**src/rtl/rv_dbus_arb_pkg.sv**
```systemverilog
//   +--------------------------------------------------------------------+
//   | Module   : rv_dbus_arb_pkg                                         |
//   | Purpose  : Shared types for the dpram port-B data-bus arbiter.     |
//   |            u32_t / u4_t bus types, arbiter state enum and master   |
//   |            identifiers used by the round-robin "last" register.    |
//   | Ports    : none (package)                                          |
//   | Macros   : none here; RV_ARB_LOCK_EN is consumed by rv_dbus_arb.   |
//   | Revision : 1.0  initial release                                    |
//   +--------------------------------------------------------------------+
`default_nettype none
`timescale 1ns/1ps

package rv_dbus_arb_pkg;

   typedef logic [31:0] u32_t;
   typedef logic [3:0]  u4_t;

   // LOCK1 is only reachable when the lock feature is built in.
   typedef enum logic [0:0] {
      ARB   = 1'b0,
      LOCK1 = 1'b1
   } arb_state_t;

   // Master identifiers as held in the round-robin "last granted" register.
   localparam logic c_M0 = 1'b0;
   localparam logic c_M1 = 1'b1;

endpackage : rv_dbus_arb_pkg

`default_nettype wire

```
**src/rtl/rv_dbus_arb.sv**
```systemverilog
//   +--------------------------------------------------------------------+
//   | Module   : rv_dbus_arb                                             |
//   | Purpose  : Two-master arbiter for dpram port B. The core (m0) and a |
//   |            secondary master (m1, DMA / loader) share the RAM; the  |
//   |            loser is stalled through its rdy output. Grant is       |
//   |            combinational (no wait state for a lone requester),     |
//   |            round-robin under contention.                           |
//   | Ports    : clk_i, xreset_i (sync, active-low)                      |
//   |            m0_*_i / m0_dr_o / m0_rdy_o     core data port          |
//   |            m1_*_i / m1_dr_o / m1_rdy_o / m1_rvalid_o  2nd master   |
//   |            m1_lock_i   exclusive-ownership request (lock build)    |
//   |            s_en_o, s_we_o, s_adr_o, s_dw_o, s_dr_i   dpram port B  |
//   | Macros   : RV_ARB_LOCK_EN  adds m1_lock_i and the LOCK1 state      |
//   | Revision : 1.0  initial release                                    |
//   +--------------------------------------------------------------------+
`default_nettype none
`timescale 1ns/1ps

module rv_dbus_arb
   import rv_dbus_arb_pkg::*;
#(
   parameter int AW = 13
) (
   input  logic          clk_i,
   input  logic          xreset_i,
   // core data port
   input  u32_t          m0_adr_i,
   input  logic          m0_re_i,
   input  u4_t           m0_we_i,
   input  u32_t          m0_dw_i,
   output u32_t          m0_dr_o,
   output logic          m0_rdy_o,
   // secondary master
   input  u32_t          m1_adr_i,
   input  logic          m1_re_i,
   input  u4_t           m1_we_i,
   input  u32_t          m1_dw_i,
   output u32_t          m1_dr_o,
   output logic          m1_rdy_o,
   output logic          m1_rvalid_o,
`ifdef RV_ARB_LOCK_EN
   input  logic          m1_lock_i,
`endif
   // dpram port B
   output logic          s_en_o,
   output u4_t           s_we_o,
   output logic [AW-1:0] s_adr_o,
   output u32_t          s_dw_o,
   input  u32_t          s_dr_i
);

   // Round-robin pick, returns {grant_m1, grant_m0}. Under contention the
   // master that was not granted last wins.
   function automatic logic [1:0] rr_pick(input logic req0, input logic req1,
                                          input logic last);
      if (req0 && req1) begin
         return (last == c_M1) ? 2'b01 : 2'b10;
      end
      return {req1, req0};
   endfunction

   logic       last_q, last_d;
   logic       rd_pend_q, rd_pend_d;
   logic       rd_owner_q, rd_owner_d;

   logic       w_m0_req, w_m1_req;
   logic       w_m0_rd, w_m1_rd;
   logic [1:0] w_pick;
   logic       w_gnt0, w_gnt1;

   // Byte-lane bits and bits above the RAM window are not decoded here.
   logic       w_unused_adr;
   assign w_unused_adr = ^{m0_adr_i[31:AW+2], m0_adr_i[1:0],
                           m1_adr_i[31:AW+2], m1_adr_i[1:0]};

   assign w_m0_req = m0_re_i | (m0_we_i != 4'h0);
   assign w_m1_req = m1_re_i | (m1_we_i != 4'h0);
   // Any byte enable turns the access into a write, even with re set.
   assign w_m0_rd  = m0_re_i & (m0_we_i == 4'h0);
   assign w_m1_rd  = m1_re_i & (m1_we_i == 4'h0);

`ifdef RV_ARB_LOCK_EN
   arb_state_t state_q, state_d;
   logic       w_lock_hold;

   // The lock only holds while m1 keeps m1_lock_i high; the cycle it drops
   // is already arbitrated normally.
   assign w_lock_hold = (state_q == LOCK1) & m1_lock_i;

   always_comb begin
      w_pick = rr_pick(w_m0_req, w_m1_req, last_q);
      if (w_lock_hold) begin
         w_pick = {w_m1_req, 1'b0};
      end
   end

   assign state_d = (m1_lock_i && ((state_q == LOCK1) || w_gnt1)) ? LOCK1 : ARB;

   always_ff @(posedge clk_i) begin
      if (!xreset_i) begin
         state_q <= ARB;
      end else begin
         state_q <= state_d;
      end
   end
`else
   assign w_pick = rr_pick(w_m0_req, w_m1_req, last_q);
`endif

   // Nothing is granted while reset is held, regardless of requests.
   assign w_gnt0   = xreset_i & w_pick[0];
   assign w_gnt1   = xreset_i & w_pick[1];

   assign m0_rdy_o = w_gnt0;
   assign m1_rdy_o = w_gnt1;

   // Slave mux straight from the granted master.
   always_comb begin
      s_en_o  = w_gnt0 | w_gnt1;
      s_we_o  = 4'h0;
      s_adr_o = m0_adr_i[AW+1:2];
      s_dw_o  = m0_dw_i;
      if (w_gnt1) begin
         s_we_o  = m1_we_i;
         s_adr_o = m1_adr_i[AW+1:2];
         s_dw_o  = m1_dw_i;
      end else if (w_gnt0) begin
         s_we_o  = m0_we_i;
      end
   end

   always_comb begin
      last_d = last_q;
      if (w_gnt0) begin
         last_d = c_M0;
      end
      if (w_gnt1) begin
         last_d = c_M1;
      end
      rd_pend_d  = (w_gnt0 & w_m0_rd) | (w_gnt1 & w_m1_rd);
      rd_owner_d = w_gnt1;
   end

   always_ff @(posedge clk_i) begin
      if (!xreset_i) begin
         last_q     <= c_M1;     // m0 wins the first contention
         rd_pend_q  <= 1'b0;
         rd_owner_q <= c_M0;
      end else begin
         last_q     <= last_d;
         rd_pend_q  <= rd_pend_d;
         rd_owner_q <= rd_owner_d;
      end
   end

   // RAM read data is shared; m0 samples it by fixed one-cycle latency,
   // m1 gets an explicit valid. Reset masks a read still in flight.
   assign m0_dr_o     = s_dr_i;
   assign m1_dr_o     = s_dr_i;
   assign m1_rvalid_o = xreset_i & rd_pend_q & (rd_owner_q == c_M1);

endmodule : rv_dbus_arb

`default_nettype wire

```
**config.mk**
```make
export PLATFORM = asap7
export DESIGN_NAME = rv_dbus_arb
export DESIGN_NICKNAME = d
export VERILOG_FILES = /design/src/rtl/rv_dbus_arb_pkg.sv /design/src/rtl/rv_dbus_arb.sv
export SDC_FILE = /design/constraint.sdc
export NUM_CORES = 1
export LEC_CHECK = 0
export BUFFER_PORTS_ARGS = -buffer_cell BUFx2_ASAP7_75t_R
export CORE_UTILIZATION = 29
export CORNER = BC
export DETAILED_ROUTE_END_ITERATION = 8
export GPL_TIMING_DRIVEN = 0
export PLACE_DENSITY = 0.84
export SLEW_MARGIN = 20
export SYNTH_ARGS = -nofsm -noshare
export SYNTH_HDL_FRONTEND = slang
export SYNTH_SLANG_ARGS = --single-unit
```
**constraint.sdc**
```tcl
# times in ps, capacitances in fF
create_clock -name clk_i -period 210 [get_ports clk_i]
set_input_delay 31.5 -clock clk_i [delete_from_list [all_inputs] [get_ports clk_i]]
set_output_delay 31.5 -clock clk_i [all_outputs]
set_load 3 [all_outputs]
```
==> results of run 1 <==
[logic make-up after synthesis]
logic type             Yosys count  synth area share, %
buffers and inverters           86                 35.7
and+or+nand+nor                 20                 10.1
DFF                              3                 4.47
AOI/OAI and AO/OA               98                 49.7
[worst max-delay path, delay by kind of cell]
family,cells,cell delay [ps]
AND/OR/NAND/NOR,1,35
AO/OA/AOI/OAI,3,62
buffers and inverters,4,65
[sequential cells by signal (all words and copies together), names as in the netlist]
name and cells:
last_q 1, rd_owner_q 1, rd_pend_q 1
[worst min path at each step]
| stage | from | end | slack [ps] | depth (start not counted) |
|---|---|---|---|---|
| final | xreset_i | last_q | 30 | 3 |
| after global routing | xreset_i | last_q | 29 | 3 |
| after CTS | xreset_i | last_q | 30 | 3 |
| after detailed placement | last_q | last_q | 56 | 2 |
| after global placement | last_q | last_q | 56 | 2 |
| after floorplan | xreset_i | last_q | 42 | 2 |
[per-layer routing]
| metal | vias to the layer above | wire (µm) | track usage, % | part of all wire, % |
|---|---|---|---|---|
| M1 | 1121 | - | - | - |
| M2 | 1274 | 262 | 16.6 | 29 |
| M3 | 306 | 339 | 17.1 | 37 |
| M4 | 114 | 210 | 9.17 | 23 |
| M5 | 0 | 102 | 5.63 | 11 |
| M6 | 0 | 0 | 0 | 0 |
| M7 | - | 0 | 0 | 0 |
[per-stage QoR]
stage               power, mW  setup TNS [ps]
floorplan               0.215               0
global placement        0.332           -1067
detailed placement      0.334           -1060
CTS                     0.399            -553
global route            0.417            -906
finish                  0.403            -673
[cell type report]
class | count | area [µm²]
buffer | 81 | 7.01
clock buffer | 4 | 0.292
fill | 389 | 25.6
inverter | 5 | 0.219
multi-input combinational | 119 | 11.9
sequential | 3 | 0.875
tap | 60 | 1.75
timing repair buffer | 229 | 18.4
[synth_stat cells (all sizes together)]
cell type | n | area (µm²)
BUF | 81 | 6.78
AO21 | 50 | 4.80
OA21 | 46 | 4.69
AND3 | 6 | 0.525
INV | 5 | 0.219
AND2 | 4 | 0.350
NOR2 | 4 | 0.408
DFFHQN | 3 | 0.875
OR5 | 2 | 0.233
AND4 | 1 | 0.102
AO32 | 1 | 0.117
NAND2 | 1 | 0.0875
NOR3 | 1 | 0.160
OA211 | 1 | 0.117
OR4 | 1 | 0.117
[power groups by stage]
stage,Combinational [mW],Clock (mW),Sequential (mW)
6_report,0.343,0.0369,0.0237
4_1_cts,0.338,0.0370,0.0237
3_5_place_dp,0.310,0,0.0243
3_3_place_gp,0.308,0,0.0243
2_1_floorplan,0.191,0,0.0242
5_1_grt,0.354,0.0394,0.0237
[what timing repair did]
item / in CTS / in global routing
gates cloned: 5 / 3
setup buffers: 3 / 1
pin swaps: 1 / 0
gates resized for setup: 52 / 6
setup endpoints to repair: 50 / 50
==> impl_metrics.py, run 1 <==
metrics = {
    "sta": {
        "rsz0062_at_grt": "yes",
        "fin_hold_ws_ps": 29.8,
        "timing.fmax_mhz": 4420,
        "slew_viol_final": 0,
        "maxSlewHeadroom_pct": 86.8,
        "hold_viol": 0,
        "tightest_slew_ps": 42.1,
        "min_period_ps": 226,
        "setup_viol_count_final": 50,
        "setup_slack_ps": -16.4,
        "fin_skew_ps": 1.29,
        "period_share_pct": 108,
    },
    "global_route": {
        "first_global_vias": 2919,
        "gr-total-overflow": 0,
        "grt_use_total_pct": 9.73,
        "grt_pass1_wl_um": 1290,
        "grt_max_degree": 11,
    },
    "synth": {
        "syn_area_um2": 19.6,
        "synth_cells": 207,
        "synth_nets": 379,
        "synth_warnings": 1,
        "syn_area_per_cell_um2": 0.0946,
        "ys_seq_area_share_pct": 4.47,
        "synth-seq-cells": 3,
        "yosysUniqueCellTypes": 18,
    },
    "setup_path": {
        "cpPeakStageDelay_ps": 35,
        "rrSetupSlack_ps": 56,
        "required_ps": 179,
        "worstPathMaxFanout": 5,
        "r2r_start": "last_q",
        "worstPathArrival_ps": 195,
        "crit_path_frequent_cell": "BUFx12f",
        "crit_path_start_kind": "input port",
        "r2r-end": "rd_pend_q",
        "crit_path_end": "s_adr_o[4]",
        "path_cells": "BUFx12f -> OR5x1 -> AO32x1 -> BUFx3 -> BUFx12f -> OA21x2 -> AO21x2 -> BUFx2",
        "crit_slowest_cell": "OR5x1",
        "critPathLaunch": "m0_we_i[2]",
        "critPathKind": "input port to output pin",
        "end_kind": "output pin",
        "worst_r2r_path_depth": 6,
    },
    "placed_design": {
        "gp_congestion": 0.595,
        "io_buffers": 218,
        "place_area_um2": 37.2,
        "place_ws_ps": -22.9,
        "placed_cells": 485,
        "dpl.hpwl_um": 779,
    },
    "final_layout": {
        "final_cell_mix": "BUFx2 (263), OA21x2 (46), AO21x2 (29)",
        "post-route-util_pct": 61.2,
        "syn_to_final_growth_pct": 107,
        "drive_gt1_share_pct": 90.0,
        "fin_area_um2": 40.4,
        "layout_commonest_cell": "BUFx2",
        "instances_no_fill": 501,
        "nets": 614,
        "diodes": 0,
    },
    "routing": {
        "dr.pass1.iters": 2,
        "via_per_inst": 5.62,
        "ant_nets": 0,
        "drc_errors": 0,
        "wl_per_cell_um": 1.83,
        "drt_wl_total_um": 916,
        "vias": 2815,
        "drt_iter0_drc": 28,
    },
    "clock_tree": {
        "cts.sinks": 3,
        "cts-root-buf": "BUFx2",
        "cts_tree": "built",
        "clk_pin_slew_worst_paths_ps": 8,
        "cts_buffers": 3,
        "clockBufferDepth": 2,
        "ctsHoldBuffers": 0,
        "worstSkewPairLatency_ps": 25,
        "cts_htree_levels": 1,
    },
    "floorplanning": {
        "die_h_um": 10.2,
        "dieArea_um2": 104,
        "start_util_pct": 29.6,
        "fp.dieW_um": 10.2,
        "core_um2": 66.0,
        "row_count": 30,
        "design.portCount": 289,
    },
    "power_and_ir_drop": {
        "power_density_nw_per_um2": 9970,
        "pwr-share-clk_pct": 9.1,
        "peakVddDrop_mv": 1.50,
        "seqPwrFrac_pct": 5.9,
        "power_frac_comb_pct": 85.0,
        "internal-power_mw": 0.249,
        "swShare_pct": 38.3,
        "p_switching_mw": 0.155,
        "p_leak_nw": 25.5,
    },
    "outcome": {
        "status": "finished, violations left",
        "failed_checks": "setup timing",
    },
    "min_path": {
        "worstHoldPathType": "input port to flop",
    },
    "flow_run": {
        "drv_cap": 0,
    },
}
No activity file was read; power rests on OpenSTA's default activity.
==> run 2: changes to the inputs <==
ABC_AREA = 1   (was unset)
CORE_UTILIZATION = 31   (was 29)
PLACE_DENSITY = 0.83   (was 0.84)
==> run 2 against run 1 <==
  * Largest cell class unchanged
  * Count of clock-buffer cells in the layout stayed put
  * Area after synthesis rose by 16%
  * Sequential power about the same
  * Via count is 4.8% higher
  * Sequential share of layout area fell by 0.15 points
  * The run now ends clean
  * Final cell count grew 12%
==> impl_metrics.py, run 2 <==
metrics = {
    "outcome": {
        "status": "finished clean",
    },
    "setup_path": {
        "critPathKind": "input port to output pin",
        "cpPeakStageDelay_ps": 22,
        "path_cells": "BUFx3 -> NOR2x2 -> AND2x2 -> AOI21x1 -> NOR2x2 -> BUFx6f -> BUFx4f -> OAI21x1 -> BUFx2",
        "end_kind": "output pin",
        "crit_slowest_cell": "BUFx4f",
        "crit_path_frequent_cell": "NOR2x2",
        "required_ps": 179,
        "worstPathArrival_ps": 178,
        "crit_path_start_kind": "input port",
        "worstPathMaxFanout": 10,
    },
    "synth": {
        "synth-seq-cells": 3,
        "synth_common_cells": "BUFx2 (66), INVx1 (63), NAND2x1 (50)",
        "syn_area_per_cell_um2": 0.0844,
        "synth_warnings": 1,
        "yosysMostFrequentCell": "BUFx2",
        "synthArstFlopShare_pct": 0,
        "yosysUniqueCellTypes": 14,
        "synth_nets": 440,
        "syn_area_um2": 22.6,
        "yosys-top-cells-area": "OAI21x1 (24%), BUFx2 (21%), NAND2x1 (19%)",
        "post-synth-top-area-fraction_pct": 24.2,
        "yosysTopAreaCell": "OAI21x1",
        "ys_seq_area_share_pct": 3.87,
        "synthFlopType": "DFFHQNx1",
        "synth_cells": 268,
    },
    "routing": {
        "drt_wl_total_um": 946,
        "ant_nets": 0,
        "drt_iter0_drc": 12,
        "dr.pass1.iters": 2,
        "wl_per_cell_um": 1.69,
        "m3WireLength_um": 405,
        "via_per_inst": 5.26,
        "wl_m2_um": 255,
        "dr_wl_m4_um": 174,
        "drc_errors": 0,
        "vias": 2950,
    },
    "global_route": {
        "grt_use_total_pct": 9.20,
        "grt_pass1_wl_um": 1330,
        "first_global_vias": 2962,
        "gr-total-overflow": 0,
        "grt_max_degree": 11,
    },
    "placed_design": {
        "place_area_um2": 40.3,
        "dpl.hpwl_um": 841,
        "gp_congestion": 0.553,
        "io_buffers": 218,
        "placed_cells": 548,
    },
    "sta": {
        "fin_hold_ws_ps": 27.3,
        "period_share_pct": 99.8,
        "fin_skew_ps": 1.11,
        "rsz0062_at_grt": "yes",
        "timing.fmax_mhz": 4770,
        "setup_viol_count_final": 0,
        "maxSlewHeadroom_pct": 87.8,
        "min_period_ps": 210,
        "slew_viol_final": 0,
        "tightest_slew_ps": 39.0,
        "hold_viol": 0,
    },
    "clock_tree": {
        "cts_tree": "built",
        "ctsHoldBuffers": 0,
        "cts_htree_levels": 1,
        "cts_buffers": 3,
        "cts.sinks": 3,
        "cts-root-buf": "BUFx2",
        "clk_pin_slew_worst_paths_ps": 7,
        "clockBufferDepth": 2,
        "worstSkewPairLatency_ps": 25,
    },
    "min_path": {
        "worstHoldPathType": "input port to flop",
    },
    "floorplanning": {
        "fp.dieW_um": 10.5,
        "design.portCount": 289,
        "core_um2": 71.0,
        "row_count": 31,
        "dieArea_um2": 111,
        "start_util_pct": 31.9,
        "die_h_um": 10.5,
    },
    "power_and_ir_drop": {
        "power_density_nw_per_um2": 8790,
        "power.total_mw": 0.382,
        "p_leak_nw": 26.2,
        "peakVddDrop_mv": 1.94,
    },
    "final_layout": {
        "reg_top3": "last_q: 1 flops, rd_owner_q: 1 flops, rd_pend_q: 1 flops",
        "diodes": 0,
        "instances_no_fill": 561,
        "nets": 672,
        "syn_to_final_growth_pct": 91.8,
        "final_cell_mix": "BUFx2 (263), INVx1 (63), OAI21x1 (47)",
        "fin_area_um2": 43.4,
        "post-route-util_pct": 61.2,
        "layout_commonest_cell": "BUFx2",
        "drive_gt1_share_pct": 64.7,
    },
    "flow_run": {
        "drv_cap": 0,
    },
}
-- run 2: cell types whose count changed in the layout (fill, tap and decap cells not counted), sizes merged, moves of 2 or more --
cell,change
AND3,-6
AND2,-2
INV,+58
NAND2,+49
NOR3,+4
BUF,-9
OAI21,+47
OR5,-2
AOI21,+7
NOR2,+10
AO21,-49
OA21,-46
-- run 2: cell type report --
class	instances	area [µm²]
Buffer	74	6.21
Inverter	63	2.76
Clock buffer	4	0.292
Sequential cell	3	0.875
Timing Repair Buffer	227	17.3
Multi-Input combinational cell	128	14.1
Fill cell	406	27.6
Tap cell	62	1.81
-- run 2: repair_timing --
item                       4_1_cts  5_1_grt
cloned                           0        3
pin swaps                        2       13
setup endpoints to repair       51       48
gates resized for setup          0       53
setup buffers                    4        2
-- run 2: power breakdown --
group,switching [mW],internal [mW],leakage [nW]
logic,0.166,0.155,25.5
clock network,0.0121,0.0248,0.174
registers,0.000784,0.0230,0.469
-- run 2: critical path, delay by kind of cell --
kind / cells / cell delay, ps
buf+inv: 4 / 72
simple gates: 3 / 42
compound gates: 2 / 27
-- run 2: layer usage --
| metal | up-vias | GRT usage (%) | share of wire, % |
|---|---|---|---|
| M7 | - | 0 | 0 |
| M6 | 0 | 0 | 0 |
| M5 | 0 | 6.00 | 12 |
| M4 | 115 | 5.95 | 18 |
| M3 | 302 | 17.1 | 43 |
| M2 | 1343 | 16.4 | 27 |
| M1 | 1190 | - | - |
-- run 2: cells by family (layout without fill, tap and decap cells) --
family,Yosys count,count (layout),share of synthesized area [%]
buf+inv,137,368,37.6
simple gates,72,72,29.7
compound gates,56,56,28.9
flops,3,3,3.87
-- run 2: through the flow --
stage / setup TNS (ps) / setup slack [ps]
5_1_grt: -107 / -5.32
4_1_cts: -31.9 / -2.27
3_3_place_gp: -1127 / -24.7
2_1_floorplan: 0 / 13.6
6_report: 0 / 0.444
3_5_place_dp: -1176 / -25.7
-- run 2: worst paths after layout --
check	from	end	slack [ps]	cells past startpoint
worst max register to register	last_q	rd_pend_q	91	5
worst max-delay path	m0_we_i[3]	s_dw_o[16]	0.4	9
worst min-delay path	m0_re_i	rd_pend_q	27	3
worst min register to register	last_q	rd_owner_q	64	3
==> run 3: changes to the inputs <==
CORE_MARGIN = 2   (was unset)
==> run 3 against run 2 <==
  * Register-to-register slack worse by 16 ps
  * Non-clock buffer count down 1
  * Combinational power about the same
  * Clock power fell by 4%
  * Fmax grew 0.20%
  * Count of clock-buffer cells in the layout stayed put
  * Worst hold slack better by 0.54 ps
  * Setup slack better by 0.42 ps
  * Sequential power hardly changed
  * Via count up 0.95%
  * Clock skew fell by 0.64 ps
  * Global-route usage decreased by 0.95 points
  * Critical endpoint is now s_we_o[3]
  * Highest routed layer unchanged
==> impl_metrics.py, run 3 (synthesis gave the netlist of run 2 again) <==
metrics = {
    "min_path": {
        "worstHoldPathType": "input port to flop",
    },
    "setup_path": {
        "path_cells": "AOI21x1 -> NOR2x2 -> BUFx6f -> AOI21x1 -> NOR2x1 -> BUFx3",
        "critPathTopFamily": "compound AO/OA/AOI/OAI gates",
        "required_ps": 179,
        "rrSetupSlack_ps": 75,
        "worstPathArrival_ps": 178,
        "crit_path_frequent_cell": "AOI21x1",
        "crit_slowest_cell": "DFFHQNx1",
        "critical_path_buf_inv_count": 2,
        "cpPeakStageDelay_ps": 40,
        "end_kind": "output pin",
        "critPathKind": "flop to output pin",
        "worstPathMaxFanout": 6,
        "crit_path_start_kind": "flop",
    },
    "clock_tree": {
        "cts_htree_levels": 1,
        "clk_pin_slew_worst_paths_ps": 7,
        "cts_buffers": 3,
        "worstSkewPairLatency_ps": 25,
        "cts_tree": "built",
        "cts.sinks": 3,
        "clockBufferDepth": 2,
        "cts-root-buf": "BUFx2",
    },
    "power_and_ir_drop": {
        "p_switching_mw": 0.179,
        "power.total_mw": 0.382,
        "pwr-share-clk_pct": 9.3,
        "seqPwrFrac_pct": 6.2,
        "power_frac_comb_pct": 84.4,
        "p_leak_nw": 26.0,
        "power_density_nw_per_um2": 8830,
        "swShare_pct": 46.8,
        "peakVddDrop_mv": 2.14,
        "internal-power_mw": 0.203,
    },
    "final_layout": {
        "fin_area_um2": 43.2,
        "syn_to_final_growth_pct": 91.0,
        "reg_top3": "last_q: 1 flops, rd_owner_q: 1 flops, rd_pend_q: 1 flops",
        "drive_gt1_share_pct": 64.5,
        "layout_commonest_cell": "BUFx2",
        "multi_input_area_um2": 14.1,
        "final_cell_mix": "BUFx2 (255), INVx1 (63), OAI21x1 (47)",
        "nets": 671,
        "fillers": 412,
        "diodes": 0,
        "register_area_um2": 0.875,
    },
    "sta": {
        "rsz0062_at_grt": "yes",
        "min_period_ps": 209,
        "tns_ps": 0,
        "timing.fmax_mhz": 4780,
        "period_share_pct": 99.6,
        "hold_viol": 0,
        "fin_skew_ps": 0.474,
        "maxSlewHeadroom_pct": 87.4,
        "setup_viol_count_final": 0,
        "tightest_slew_ps": 40.3,
        "slew_viol_final": 0,
    },
    "floorplanning": {
        "dieArea_um2": 157,
        "die_h_um": 12.5,
        "start_util_pct": 31.9,
        "design.portCount": 289,
        "fp.dieW_um": 12.5,
        "core_um2": 71.0,
        "row_count": 31,
    },
    "placed_design": {
        "dpl.hpwl_um": 1060,
        "gp_congestion": 0.559,
        "place_area_um2": 40.3,
        "io_buffers": 218,
    },
    "outcome": {
        "status": "finished clean",
    },
    "global_route": {
        "grt_pass1_wl_um": 1650,
        "grt_busiest_layer": "M3",
        "first_global_vias": 2920,
        "gr-total-overflow": 0,
        "use_m4_pct": 6.14,
        "grt_use_total_pct": 8.24,
        "gr-usage-m2_pct": 12.8,
        "gr-usage-m3_pct": 14.1,
        "grt_max_degree": 11,
    },
    "routing": {
        "drc_errors": 0,
        "drt_wl_total_um": 1160,
        "dr.pass1.iters": 2,
        "ant_nets": 0,
        "via_per_inst": 5.32,
        "drt_iter0_drc": 44,
        "vias": 2978,
        "wl_per_cell_um": 2.08,
    },
    "flow_run": {
        "drv_cap": 0,
    },
}
==> run 3: changes by cell type in the layout (fill, tap and decap cells not counted), sizes merged <==
cell  change
BUF       -1
==> run 3: path summary, 6_finish.rpt <==
kind / startpoint / end / depth (start not counted)
hold reg to reg: last_q / last_q / 3
hold / removal: m1_re_i / rd_pend_q / 3
setup reg to reg: last_q / rd_pend_q / 6
setup / recovery: last_q / s_we_o[3] / 6
==> run 3: worst reg2reg max path, stage delays in order (launching register included) <==
cell and delay (ps):
DFFHQNx1 41, AOI21x1 16, NOR2x2 16, BUFx6f 18, BUFx3 15, INVx1 7, OAI22x1 10
==> run 3: layout make-up <==
| class | instances | share of cell area (%) |
|---|---|---|
| inverters | 63 | 6.38 |
| plain buffers | 74 | 14.4 |
| clock buffers | 4 | 0.675 |
| flip-flops and latches | 3 | 2.02 |
| multi-input cells | 128 | 32.7 |
| well taps | 62 | 4.18 |
| repair buffers | 226 | 39.6 |
==> run 3: power by group through the flow <==
stage	sequential (mW)	combinational [mW]	clock, mW
floorplan	0.0244	0.171	0
global placement	0.0244	0.296	0
detailed placement	0.0245	0.298	0
CTS	0.0238	0.313	0.0355
global route	0.0239	0.336	0.0371
finish	0.0238	0.322	0.0357
==> run 3: per-layer routing <==
layer | vias up | wire [µm] | share of wire [%]
M7 | - | 0 | 0
M6 | 0 | 0 | 0
M5 | 0 | 208 | 18
M4 | 161 | 177 | 15
M3 | 293 | 446 | 38
M2 | 1336 | 331 | 28
M1 | 1188 | - | -
==> run 3: through the flow <==
step	hold slack [ps]	utilization, %	setup slack (ps)	cells
finish	27.8	60.9	0.867	560
global route	29.0	60.9	-6.29	560
CTS	27.3	59.1	-1.42	558
detailed placement	53.3	56.8	-27.4	548
global placement	53.4	56.8	-25.9	548
floorplan	34.8	-	13.6	268
==> run 3: timing repair <==
action / CTS / global route
pin swaps: 2 / 8
resized for setup: 26 / 32
hold buffers: 0 / 0
setup buffers: 6 / 0
cloned: 0 / 2
endpoints found under the setup margin: 51 / 50
